==> config.mk <==
export PLATFORM = asap7
export DESIGN_NAME = mod241_acc
export DESIGN_NICKNAME = d
export VERILOG_FILES = /design/src/rtl/mod241_acc.sv
export SDC_FILE = /design/constraint.sdc
export NUM_CORES = 1
export LEC_CHECK = 0
export ABC_AREA = 1
export BUFFER_PORTS_ARGS = -buffer_cell BUFx2_ASAP7_75t_R
export CORE_UTILIZATION = 40
export CORNER = TC
export CTS_CLUSTER_SIZE = 28
export DETAILED_ROUTE_END_ITERATION = 7
export RECOVER_POWER = 25
export SYNTH_ARGS = -nofsm -noshare
export SYNTH_HDL_FRONTEND = slang
export SYNTH_SLANG_ARGS = --single-unit
export TNS_END_PERCENT = 20
==> constraint.sdc <==
# times in ps, capacitances in fF
create_clock -name clk -period 775 [get_ports clk]
set_input_delay 155 -clock clk [delete_from_list [all_inputs] [get_ports clk]]
set_output_delay 155 -clock clk [all_outputs]
set_load 2 [all_outputs]
==> src/rtl/mod241_acc.sv <==
// Frame accumulator: sums per-chunk residues modulo 241 and presents one
// result per frame with a valid/ready handshake on both sides.
module mod241_acc #(
    parameter int N_TERMS = 84,
    parameter int CNT_W   = 7
) (
    input  logic             clk,
    input  logic             rst,
    input  logic             in_valid,
    output logic             in_ready,
    input  logic [7:0]       in_residue,
    input  logic             in_last,
    output logic             out_valid,
    input  logic             out_ready,
    output logic [7:0]       out_residue,
    output logic [CNT_W-1:0] out_count,
    output logic             out_err
);

    typedef enum logic {
        ACCUM = 1'b0,
        HOLD  = 1'b1
    } state_t;

    localparam logic [8:0]       MODULUS   = 9'd241;
    localparam logic [CNT_W-1:0] TERM_MAX  = CNT_W'(N_TERMS);
    localparam logic [CNT_W-1:0] CNT_SAT   = {CNT_W{1'b1}};

    state_t           state;
    logic [7:0]       acc;
    logic [CNT_W-1:0] cnt;
    logic             err;

    logic             in_fire;
    logic             out_fire;
    logic [8:0]       term_red;
    logic [8:0]       acc_base;
    logic [8:0]       sum;
    logic [8:0]       sum_red;

    assign in_ready  = (state == ACCUM);
    assign out_valid = (state == HOLD);
    assign in_fire   = in_valid && in_ready;
    assign out_fire  = out_valid && out_ready;

    assign out_residue = acc;
    assign out_count   = cnt;
    assign out_err     = err;

    // Both operands are below 241 after reduction, so one conditional
    // subtract is enough to bring the 9-bit sum back into range.
    always_comb begin
        term_red = {1'b0, in_residue};
        if (term_red >= MODULUS) begin
            term_red = term_red - MODULUS;
        end
        acc_base = (cnt == '0) ? 9'd0 : {1'b0, acc};
        sum      = acc_base + term_red;
        sum_red  = sum;
        if (sum >= MODULUS) begin
            sum_red = sum - MODULUS;
        end
    end

    always_ff @(posedge clk) begin
        if (rst) begin
            state <= ACCUM;
            acc   <= '0;
            cnt   <= '0;
            err   <= 1'b0;
        end else begin
            case (state)
                ACCUM: begin
                    if (in_fire) begin
                        acc <= sum_red[7:0];
                        if (cnt != CNT_SAT) begin
                            cnt <= cnt + 1'b1;
                        end
                        if (cnt == TERM_MAX) begin
                            err <= 1'b1;
                        end
                        if (in_last) begin
                            state <= HOLD;
                        end
                    end
                end
                HOLD: begin
                    if (out_fire) begin
                        acc   <= '0;
                        cnt   <= '0;
                        err   <= 1'b0;
                        state <= ACCUM;
                    end
                end
                default: state <= ACCUM;
            endcase
        end
    end

endmodule
# Word-level counts from Yosys, hierarchy flattened
# Cells that the tools add are included.
totals:
  inputBits: 13
  reg_bits: 17
classes:
  n_bitwise: 1
  n_addsub: 4
  n_eq_ne: 6
  n_reduce_logical: 6
  order_cmp: 2
  n_mux: 18
ops:
  columns: ["operator", "n"]
  rows:
  - ["$mux W8", 4]
  - ["$mux W7", 3]
  - ["$pmux W8 S2", 1]
  - ["$pmux W7 S2", 1]
  - ["$add A8 B9 Y9", 1]
  - ["$ge A9 B8 Y1 const B", 1]
  - ["$mux W9", 1]
  - ["$sub A8 B8 Y9 const B", 1]
  - ["$ge A8 B8 Y1 const B", 1]
  - ["$ne A2 B1 Y1 const B", 4]
  - ["$sub A8 B8 Y8 const B", 1]
  - ["$add A7 B1 Y7 const B", 1]
  - ["$eq A7 B7 Y1 const B", 1]
  - ["$logic_not A7 Y1", 1]
  - ["$ne A7 B7 Y1 const B", 1]
  - ["$mux W1", 6]
  - ["$reduce_and A3 Y1", 2]
  - ["$pmux W1 S2", 2]
  - ["$logic_and A1 B1 Y1", 2]
  - ["$reduce_and A2 Y1", 1]
  - ["$not A1 Y1", 1]

# Longest topological paths before layout
# Gate-level depths: netlist (run 1).
depth:
  word_depth: 7
  mapped_depth: 19
  ltp_nobuf: 19

# Worst setup path after synthesis (run 1)
# Ideal clock, no wire load.
synth_timing:
  path_type: "input -> register"
  from: "input port in_residue[7]"
  to: "register acc[3], in the netlist out_residue[3]"
  required_time_ps: 753.4
  arrival_ps: 585.9
  setup_ps: 21.6
  path_slack_ps: 167.5
  n_path_buf: 0
  stages: 18
  cell_sequence: "NAND2x1 > NOR2x2 > NAND2x2 > XOR2x2 > NOR2x2 > INVx1 > FAx1 > NOR2x2 > INVx2 > NOR2x2 > INVx1 > NOR2x2 > NOR2x2 > NAND2x2 > OAI21x1 > OA21x2 > NAND2x1 > AOI21x1"
synth_via:
  elab_chain_cells: 7
  elab_cells_between_ends: 9
synth_rtl:
  columns: ["item", "line", "source"]
  rows:
  - ["start: declaration", "11", "input logic [7:0] in_residue,"]
  - ["$sub A8 B8 Y9 / $ge A8 B8 Y1 (equally long branches)", "55, 54", null]
  - ["$mux W9 *", "54", "if (term_red >= MODULUS) begin"]
  - ["$add A8 B9 Y9 *", "58", "sum = acc_base + term_red;"]
  - ["$ge A9 B8 Y1 / $sub A8 B8 Y8 (equally long branches)", "60, 61", null]
  - ["$mux W8 *", "60", "if (sum >= MODULUS) begin"]
  - ["$mux W8 *", "74", "if (in_fire) begin"]
  - ["$pmux W8 S2 *", "72", "case (state)"]
  - ["end signal: assignment", "75", "acc <= sum_red[7:0];"]
  - ["end: declaration", "30", "logic [7:0] acc;"]
# Every way passes the cells marked *; elsewhere a longest branch is shown, timed or not. The select of a mux whose other input is x is not followed.
# A chain may end at the register's enable or synchronous reset.

# Worst setup path in the final report (run 1)
layout_timing:
  from: "input port in_residue[0]"
  to: "register acc[3], in the netlist out_residue[3]"
layout_via:
  elab_chain_cells: 7
  elab_cells_between_ends: 9
layout_rtl:
  columns: ["item", "line"]
  rows:
  - ["$sub A8 B8 Y9 / $ge A8 B8 Y1 (equally long branches)", "55, 54"]
  - ["$mux W9 *", "54"]
  - ["$add A8 B9 Y9 *", "58"]
  - ["$sub A8 B8 Y8 / $ge A9 B8 Y1 (equally long branches)", "61, 60"]
  - ["$mux W8 *", "60"]
  - ["$mux W8 *", "74"]
  - ["$pmux W8 S2 *", "72"]
# Marks and branches as above.

==> results of run 1 <==
==> layout by cell type, fill, tap and decap left out <==
| cell type | synthesis | layout |
|---|---|---|
| XNOR2x2 | 5 | 5 |
| OA211x2 | 1 | 1 |
| AOI21x1 | 22 | 22 |
| OA21x2 | 8 | 8 |
| NOR2x2 | 9 | 9 |
| AND3x1 | 8 | 8 |
| INVx2 | 2 | 2 |
| XNOR2x1 | 1 | 1 |
| AO21x1 | 14 | 14 |
| DFFHQNx1 | 17 | 17 |
| NAND2x2 | 5 | 5 |
| OR2x2 | 1 | 1 |
| BUFx2 | 1 | 34 |
| AOI211x1 | 2 | 2 |
| AND4x1 | 1 | 1 |
| FAx1 | 1 | 1 |
| INVx1 | 42 | 42 |
| OAI21x1 | 15 | 15 |
| XOR2x2 | 10 | 10 |
| NOR3x1 | 2 | 2 |
| NAND3x1 | 11 | 11 |
| AND2x2 | 15 | 15 |
| NOR2x1 | 21 | 21 |
| AOI22x1 | 1 | 1 |
| NAND2x1 | 33 | 33 |
==> cell families (layout without fill, tap and decap cells) <==
group                      after synthesis  after routing  synth area share
xor gates and xnor gates                16             16           0.09286
buffers and inverters                   45             78           0.07293
adders and majority gates                1              1          0.007345
and+or+nand+nor                        106            106            0.3977
AOI/OAI and AO/OA                       63             63            0.2508
DFF                                     17             17            0.1784
==> cell type report <==
cell class	instances	area, µm²	area share
multi-input cells	186	20.81	0.6513
flip-flops and latches	17	4.957	0.1552
repair buffers	30	2.187	0.06846
inverters	44	1.954	0.06116
well taps	60	1.750	0.05477
clock buffers	4	0.2916	0.009128
==> sequential cells by signal (all words and copies together), names as in the netlist <==
name,cells
out_residue,8
out_count,7
out_err,1
out_valid,1
==> layer usage <==
metal	share of wire	up-vias	track usage
M1	-	851	-
M2	0.44	1033	0.1332
M3	0.46	82	0.1070
M4	0.060	25	0.01347
M5	0.041	0	0.01558
M6	0	0	0
M7	0	-	0
==> worst max path at each step <==
stage | slack (ps) | end | depth (start not counted) | startpoint
detailed placement | 118 | out_residue[3] | 19 | in_residue[1]
global route | 153 | out_residue[3] | 19 | in_residue[1]
finish | 167 | out_residue[3] | 19 | in_residue[0]
floorplan | 167 | out_residue[3] | 18 | in_residue[7]
CTS | 169 | out_residue[3] | 19 | in_residue[1]
global placement | 126 | out_residue[3] | 19 | in_residue[0]
==> power by group through the flow <==
stage	Clock, mW	Sequential, mW	Combinational (mW)
finish	0.0132	0.0303	0.0476
global route	0.0142	0.0304	0.0501
detailed placement	0	0.0315	0.0478
global placement	0	0.0314	0.0479
floorplan	0	0.0313	0.0409
CTS	0.0136	0.0303	0.0480
==> key figures, run 1 <==
Clocking
  • H-tree depth: 1
  • Post CTS Setup Buffer Count: 0
  • Worst-Skew Late Latency: 45 ps
  • CTS tree: done
  • CTS root buffer: BUFx2
  • CTS Buf Count: 3
  • Clock sink count: 17
  • Longest Clk Path Bufs: 2
  • Post-cts resize count: 0
  • Hold Buf Count CTS: 0
  • Clk slew on worst S/H paths: 28 ps

STA
  • Max Fclk: 1643 MHz
  • Setup TNS: 0 ps
  • Period utilization: 0.7851
  • Max Slew Vio Count: 0
  • Worst-Margin Slew: 117.8 ps
  • Final hold slack: 62.09 ps
  • Slew margin rel.: 0.6319
  • PnR worst setup slack: 166.5 ps
  • Fin Clk Skew: 4.269 ps
  • RSZ-0062 raised after global routing: false
  • Final hold vios: 0
  • Final Setup Violations: 0
  • Min cycle time layout: 608.5 ps

Place
  • Area of placed instances: 31.65 µm²
  • Global placer's final weighted congestion: 0.5266
  • Dpl cells: 337
  • DP Wirelength: 411.1 µm
  • Port bufs: 30
  • Pre-CTS setup slack: 118.1 ps

GRT
  • Vias in the first global route: 1889
  • Largest net degree at the start of global routing: 11
  • Gr usage total: 0.05566
  • Grt ovf: 0
  • First-pass GRT wire length: 794 µm

Synth
  • Post-synth top area share: 0.1784
  • Synth Net Count: 262
  • Register bit total from synthesis: 17
  • Seq/Total Area, Yosys: 0.1784
  • Area leader, netlist: DFFHQNx1
  • Most used DFF post-synth: DFFHQNx1
  • Most frequent cell after synthesis: INVx1
  • Yosys cell types: 25
  • Synth top area cells: DFFHQNx1, NAND2x1, AOI21x1, INVx1, NOR2x1
  • Synth async-reset ratio: 0
  • Post-synth top cells: INVx1, NAND2x1, AOI21x1, NOR2x1, DFFHQNx1
  • Synth Instances: 248
  • Synthesis Warnings: 1
  • Synthesized area per cell: 0.1121 µm²
  • Mapped Area: 27.79 µm²

Cells and area
  • N_diodes: 0
  • Final cell count without fillers: 341
  • Final Instance Area: 31.94 µm²
  • Final Util: 0.4773
  • Syn-to-layout area delta: 14.95%
  • Share of layout cells above drive strength 1: 0.3203
  • Filler cell count: 396
  • Nets: 296

Worst hold path
  • Min-Delay Path Class: flop to flop
  • Hold path startpoint: out_count[5]
  • Hold Path End: out_count[5]
  • Worst hold path stage count: 1

Setup path
  • FF-to-FF path depth: 19
  • Crit-path most repeated cell: NOR2x2
  • Critical path class: input pin to flop
  • R2r endpoint: out_residue[3]
  • Worst path max stage delay: 94 ps
  • Crit path buffers/inverters: 4
  • Critical Path RT: 805 ps
  • Worst Path Arrival: 638 ps
  • R2R Setup Slk: 217 ps
  • Startpoint types: input pin
  • Critical-path cell list: BUFx2, NOR2x1, NAND2x2, NAND2x2, XOR2x2, NOR2x2, INVx1, FAx1, NOR2x2, INVx2, NOR2x2, INVx1, NOR2x2, NOR2x2, NAND2x2, OAI21x1, OA21x2, NAND2x1, AOI21x1
  • Max FO, Critical Path: 7
  • Family with the most delay on the worst path: simple AND/OR/NAND/NOR gates
  • Worst path slowest cell: FAx1
  • Endpoint class of the critical path: flop
  • Reg2reg start: out_count[0]

Drt
  • Vias: 1991
  • Length of routed M3 wiring: 214 µm
  • Avg WL per Cell: 1.375 µm
  • TritonRoute pass-1 iters: 5
  • M4 Routed Length: 28 µm
  • Number of DRC markers in iteration 0: 24
  • Antenna Violating Nets Remaining: 0
  • Final wirelength: 469 µm
  • DR DRC count: 0
  • DR vias/cell: 5.839
  • WL M2: 207 µm

Power
  • Power after layout: 91.04 µW
  • Max rail drop VDD: 0.8116 mV
  • Reg power frac: 0.333
  • Clock power share: 0.145
  • Internal power: 52.57 µW
  • Switch Pwr: 38.45 µW
  • Leak: 25.48 nW
  • Sw frac: 0.4223
  • PD cells: 2850 nW/µm²
  • Comb pwr share: 0.522

Floorplanning
  • FP Rows: 30
  • # IOs: 31
  • DIE WIDTH: 10.34 µm
  • Core Area: 66.92 µm²
  • Die ar.: 106.8 µm²
  • Die Ht: 10.34 µm
  • Initial core utilization: 0.4152

Run status
  • Status: finished clean

Job
  • Max cap viols: 0
No activity file was read; power rests on OpenSTA's default activity.
==> run 2: changes to the inputs <==
- clock period: 775 -> 569 ps (I/O delays scaled with it)
==> key figures, run 2 (synthesis gave the netlist of run 1 again) <==
Drt
  • Final wirelength: 487 µm (+3.8%)
  • TritonRoute pass-1 iters: 3 (-2)
  • Antenna Violating Nets Remaining: 0 (unchanged)
  • DR vias/cell: 5.788 (-0.87%)
  • Vias: 2020 (+1.5%)
  • Number of DRC markers in iteration 0: 24 (unchanged)
  • DR DRC count: 0 (unchanged)
  • Avg WL per Cell: 1.395 µm (+1.5%)

Floorplanning
  • # IOs: 31 (unchanged)
  • Die ar.: 106.8 µm² (unchanged)
  • DIE WIDTH: 10.34 µm (unchanged)
  • Core Area: 66.92 µm² (unchanged)
  • FP Rows: 30 (unchanged)
  • Die Ht: 10.34 µm (unchanged)
  • Initial core utilization: 0.4152 (unchanged)

Power
  • PD cells: 3856 nW/µm² (+35%)
  • Max rail drop VDD: 0.9541 mV (+18%)
  • Leak: 26.64 nW (+4.5%)

Setup path
  • Worst path slowest cell: FAx1
  • Reg2reg start: out_count[0]
  • Critical-path cell list: BUFx2, NOR2x1, NAND2x2, NAND2x2, XOR2x2, NOR2x2, INVx1, FAx1, NOR2x2, INVx2, NOR2x2, INVx1, NOR2x2, NOR2x2, NAND2x2, OAI21x1, OA21x2, NAND2x1, AOI21x1
  • Crit-path most repeated cell: NOR2x2
  • Worst path max stage delay: 90 ps (-3 ps)
  • FF-to-FF path depth: 19 (unchanged)
  • Critical Path RT: 599 ps (-206 ps)
  • Critical path class: input pin to flop
  • Startpoint types: input pin
  • Max FO, Critical Path: 6 (-1)
  • R2R Setup Slk: 39 ps (-178 ps)
  • Endpoint class of the critical path: flop
  • R2r endpoint: out_residue[3]
  • Worst Path Arrival: 570 ps (-68 ps)

Job
  • Max cap viols: 0 (unchanged)

GRT
  • Largest net degree at the start of global routing: 11 (unchanged)
  • First-pass GRT wire length: 838 µm (+5.5%)
  • Gr usage total: 0.05834 (+0.002678)
  • Grt ovf: 0 (unchanged)
  • Vias in the first global route: 1921 (+1.7%)

STA
  • Final hold vios: 0 (unchanged)
  • Worst-Margin Slew: 112.2 ps (-5.581 ps)
  • Min cycle time layout: 540.3 ps
  • PnR worst setup slack: 28.73 ps (-137.8 ps)
  • Setup TNS: 0 ps (unchanged)
  • Max Slew Vio Count: 0 (unchanged)
  • Final Setup Violations: 0 (unchanged)
  • RSZ-0062 raised after global routing: false
  • Final hold slack: 63.61 ps (+1.528 ps)
  • Max Fclk: 1851 MHz
  • Fin Clk Skew: 3.268 ps (-1.001 ps)
  • Period utilization: 0.9495
  • Slew margin rel.: 0.6493 (+0.01744)

Cells and area
  • Commonest non-fill, non-tap cells in the layout: INVx1, BUFx2, NAND2x1
  • Max reg flops: 8 (unchanged)
  • Most common library cell in the layout ignoring fill and taps: INVx1
  • N_diodes: 0 (unchanged)
  • Syn-to-layout area delta: 17.47%
  • Final cell count without fillers: 349 (+2.3%)
  • Share of layout cells above drive strength 1: 0.3391 (+0.01882)
  • Nets: 304 (+2.7%)

Worst hold path
  • Hold Path End: out_count[5]
  • Worst hold path stage count: 1 (unchanged)
  • Min-Delay Path Class: flop to flop
  • Hold path startpoint: out_count[5]

Place
  • Port bufs: 30 (unchanged)
  • Global placer's final weighted congestion: 0.5150 (-2.2%)
  • Dpl cells: 345 (+2.4%)
  • DP Wirelength: 427.8 µm (+4.1%)
  • Pre-CTS setup slack: -22.74 ps (-140.9 ps)

Clocking
  • CTS Buf Count: 3 (unchanged)
  • Post CTS Setup Buffer Count: 0 (unchanged)
  • Worst-Skew Late Latency: 44 ps (about the same)
  • Longest Clk Path Bufs: 2 (unchanged)
  • Post-cts resize count: 0 (unchanged)
  • CTS tree: done
  • Clk slew on worst S/H paths: 30 ps (+2 ps)
  • Clock sink count: 17 (unchanged)
  • Hold Buf Count CTS: 0 (unchanged)
  • CTS root buffer: BUFx2
  • H-tree depth: 1 (unchanged)

Run status
  • Status: finished clean
## run 2: cell types whose count changed in the layout (fill, tap and decap cells not counted), sizes merged
| cell | delta |
|---|---|
| BUF | +8 |
## run 2: where the power goes
group          internal [mW]  switching (mW)  total (mW)
clock network        0.00718          0.0110      0.0181
logic                 0.0269          0.0396      0.0665
registers             0.0389         0.00241      0.0413
## run 2: stage by stage
step / total power, mW / utilization / area [µm²]
after global placement: 0.1097 / 0.4834 / 32.35
after floorplan: 0.09840 / - / 27.79
after global routing: 0.1311 / 0.4878 / 32.64
after detailed placement: 0.1097 / 0.4834 / 32.35
after CTS: 0.1269 / 0.4878 / 32.64
final: 0.1259 / 0.4878 / 32.64
## run 2: worst max-delay path by stage
stage,from,to
2_1_floorplan,in_residue[7],out_residue[3]
3_5_place_dp,in_residue[3],out_residue[3]
6_report,in_residue[3],out_residue[3]
3_3_place_gp,in_residue[3],out_residue[3]
5_1_grt,in_residue[3],out_residue[3]
4_1_cts,in_residue[3],out_residue[3]
## run 2: worst max-delay path: cells and delay by family
| kind | cells | cell delay (ps) |
|---|---|---|
| compound gates | 3 | 79 |
| xor+xnor | 1 | 38 |
| fa+ha+maj | 1 | 90 |
| buf+inv | 4 | 75 |
| simple gates | 10 | 170 |
## run 2: per-layer routing
layer,vias to the layer above,wire length (µm),track usage
M4,23,24,0.01347
M7,-,0,0
M6,0,0,0
M3,70,226,0.1107
M5,0,17,0.01480
M2,1061,218,0.1430
M1,866,-,-
## run 2: final cells by class
| cell class | instances | area (µm²) |
|---|---|---|
| inverters | 44 | 1.954 |
| repair buffers | 38 | 2.887 |
| fillers | 397 | 34.28 |
| well taps | 60 | 1.750 |
| multi-input cells | 186 | 20.81 |
| flip-flops and latches | 17 | 4.957 |
| clock buffers | 4 | 0.2916 |
==> run 3: changes to the inputs <==
- CORE_UTILIZATION: 40 -> 35
==> key figures, run 3 (synthesis gave the netlist of run 1 again) <==
Clocking
  • Clk slew on worst S/H paths: 32 ps (+2 ps)
  • Worst-Skew Late Latency: 46 ps (about the same)
  • CTS root buffer: BUFx2
  • Longest Clk Path Bufs: 2 (unchanged)
  • Hold Buf Count CTS: 0 (unchanged)
  • Clock sink count: 17 (unchanged)
  • Post-cts resize count: 0 (unchanged)
  • CTS tree: done
  • H-tree depth: 1 (unchanged)
  • Post CTS Setup Buffer Count: 0 (unchanged)
  • CTS Buf Count: 3 (unchanged)

Cells and area
  • Most common library cell in the layout ignoring fill and taps: INVx1
  • Commonest non-fill, non-tap cells in the layout: INVx1, NAND2x1, BUFx2
  • Nets: 302 (-0.66%)
  • Max reg flops: 8 (unchanged)
  • N_diodes: 0 (unchanged)
  • Final Util: 0.4276 (-0.06021)
  • Share of layout cells above drive strength 1: 0.3345 (-0.004606)
  • Final cell count without fillers: 351 (+0.57%)
  • Syn-to-layout area delta: 17.74%

Setup path
  • Worst path max stage delay: 89 ps (about the same)
  • Max FO, Critical Path: 7 (+1)
  • Crit path buffers/inverters: 4 (unchanged)
  • Worst Path Arrival: 573 ps (+3 ps)
  • Critical path class: flop to flop
  • Critical-path cell list: NAND2x2, NOR2x2, AND2x2, NOR2x1, INVx1, NOR2x2, INVx1, FAx1, NOR2x2, INVx2, NOR2x2, INVx1, NOR2x2, NOR2x2, NAND2x2, OAI21x1, OA21x2, NAND2x1, AOI21x1
  • Critical Path RT: 601 ps (+2 ps)
  • Endpoint class of the critical path: flop
  • Family with the most delay on the worst path: simple AND/OR/NAND/NOR gates
  • Crit-path most repeated cell: NOR2x2
  • Worst path slowest cell: FAx1
  • Startpoint types: flop

GRT
  • First-pass GRT wire length: 827 µm (-1.3%)
  • Gr busiest metal: M2
  • Grt ovf: 0 (unchanged)
  • Grt M3 use: 0.1029 (-0.007810)
  • M2 Resource Use GR: 0.1162 (-0.02677)
  • Gr usage total: 0.05144 (-0.006900)
  • Vias in the first global route: 1953 (+1.7%)
  • Largest net degree at the start of global routing: 11 (unchanged)
  • GR Util M4: 0.01337 (-0.00009960)

Worst hold path
  • Min-Delay Path Class: flop to flop

Place
  • Port bufs: 30 (unchanged)
  • DP Wirelength: 423.3 µm (-1.1%)
  • Global placer's final weighted congestion: 0.5202 (+1.0%)
  • Dpl cells: 347 (+0.58%)

Drt
  • DR vias/cell: 5.670 (-2.0%)
  • Avg WL per Cell: 1.353 µm (-3.0%)
  • Number of DRC markers in iteration 0: 14 (-42%)
  • Vias: 1990 (-1.5%)
  • Antenna Violating Nets Remaining: 0 (unchanged)
  • Final wirelength: 475 µm (-2.5%)
  • TritonRoute pass-1 iters: 2 (-1)
  • DR DRC count: 0 (unchanged)

Floorplanning
  • FP Rows: 32 (+6.7%)
  • Core Area: 76.52 µm² (+14%)
  • Initial core utilization: 0.3632 (-0.05207)
  • # IOs: 31 (unchanged)
  • Die ar.: 119.0 µm² (+11%)
  • DIE WIDTH: 10.91 µm (+5.6%)
  • Die Ht: 10.91 µm (+5.6%)

STA
  • Final hold slack: 63.06 ps (-0.5524 ps)
  • Period utilization: 0.9508 (+0.001307)
  • Max Slew Vio Count: 0 (unchanged)
  • Min cycle time layout: 541.0 ps (+0.7434 ps)
  • Max Fclk: 1848 MHz (-0.14%)
  • Final Setup Violations: 0 (unchanged)
  • Slew margin rel.: 0.6478 (-0.001524)
  • Fin Clk Skew: 3.476 ps (+0.2078 ps)
  • RSZ-0062 raised after global routing: false
  • Final hold vios: 0 (unchanged)
  • Worst-Margin Slew: 112.7 ps (+0.4878 ps)

Power
  • Power after layout: 131.3 µW (+4.3%)
  • Max rail drop VDD: 0.9592 mV (+0.54%)
  • PD cells: 4012 nW/µm² (+4.1%)
  • Leak: 26.68 nW (+0.15%)

Run status
  • Status: finished clean

Job
  • Max cap viols: 0 (unchanged)
## run 3: changes by cell type in the layout (fill, tap and decap cells not counted)
cell	previous run	this run
BUFx10	0	1
BUFx2	34	33
BUFx3	8	6
## run 3: layout make-up
cell class	count	area, µm²
fillers	430	43.80
multi-input cells	186	20.81
flip-flops and latches	17	4.957
repair buffers	36	2.712
inverters	44	1.954
well taps	64	1.866
clock buffers	4	0.4228
## run 3: power breakdown
group	total, mW	internal (mW)	switching [mW]
sequential	0.0413	0.0388	0.00242
combinational	0.0654	0.0261	0.0393
clock	0.0246	0.0128	0.0118
## run 3: routing by layer
metal / up-vias / part of all wire / wire, µm
M4: 23 / 0.044 / 21
M6: 0 / 0 / 0
M2: 1040 / 0.43 / 205
M7: - / 0 / 0
M3: 65 / 0.48 / 226
M1: 862 / - / -
M5: 0 / 0.044 / 21
## run 3: worst paths after layout
kind	start	to	slack [ps]	cells past startpoint
setup / recovery	out_count[0]	out_residue[3]	28	19
hold / removal	out_count[5]	out_count[5]	63	1
setup reg to reg	out_count[0]	out_residue[3]	28	19
hold reg to reg	out_count[5]	out_count[5]	63	1
## run 3: metrics by stage
stage	setup TNS [ps]	area, µm²	setup WS [ps]
after floorplan	0	27.79	2.675
after global placement	-22.47	32.29	-12.01
after detailed placement	-46.94	32.29	-18.48
after CTS	0	32.72	26.75
after global routing	0	32.72	2.389
final	0	32.72	27.99
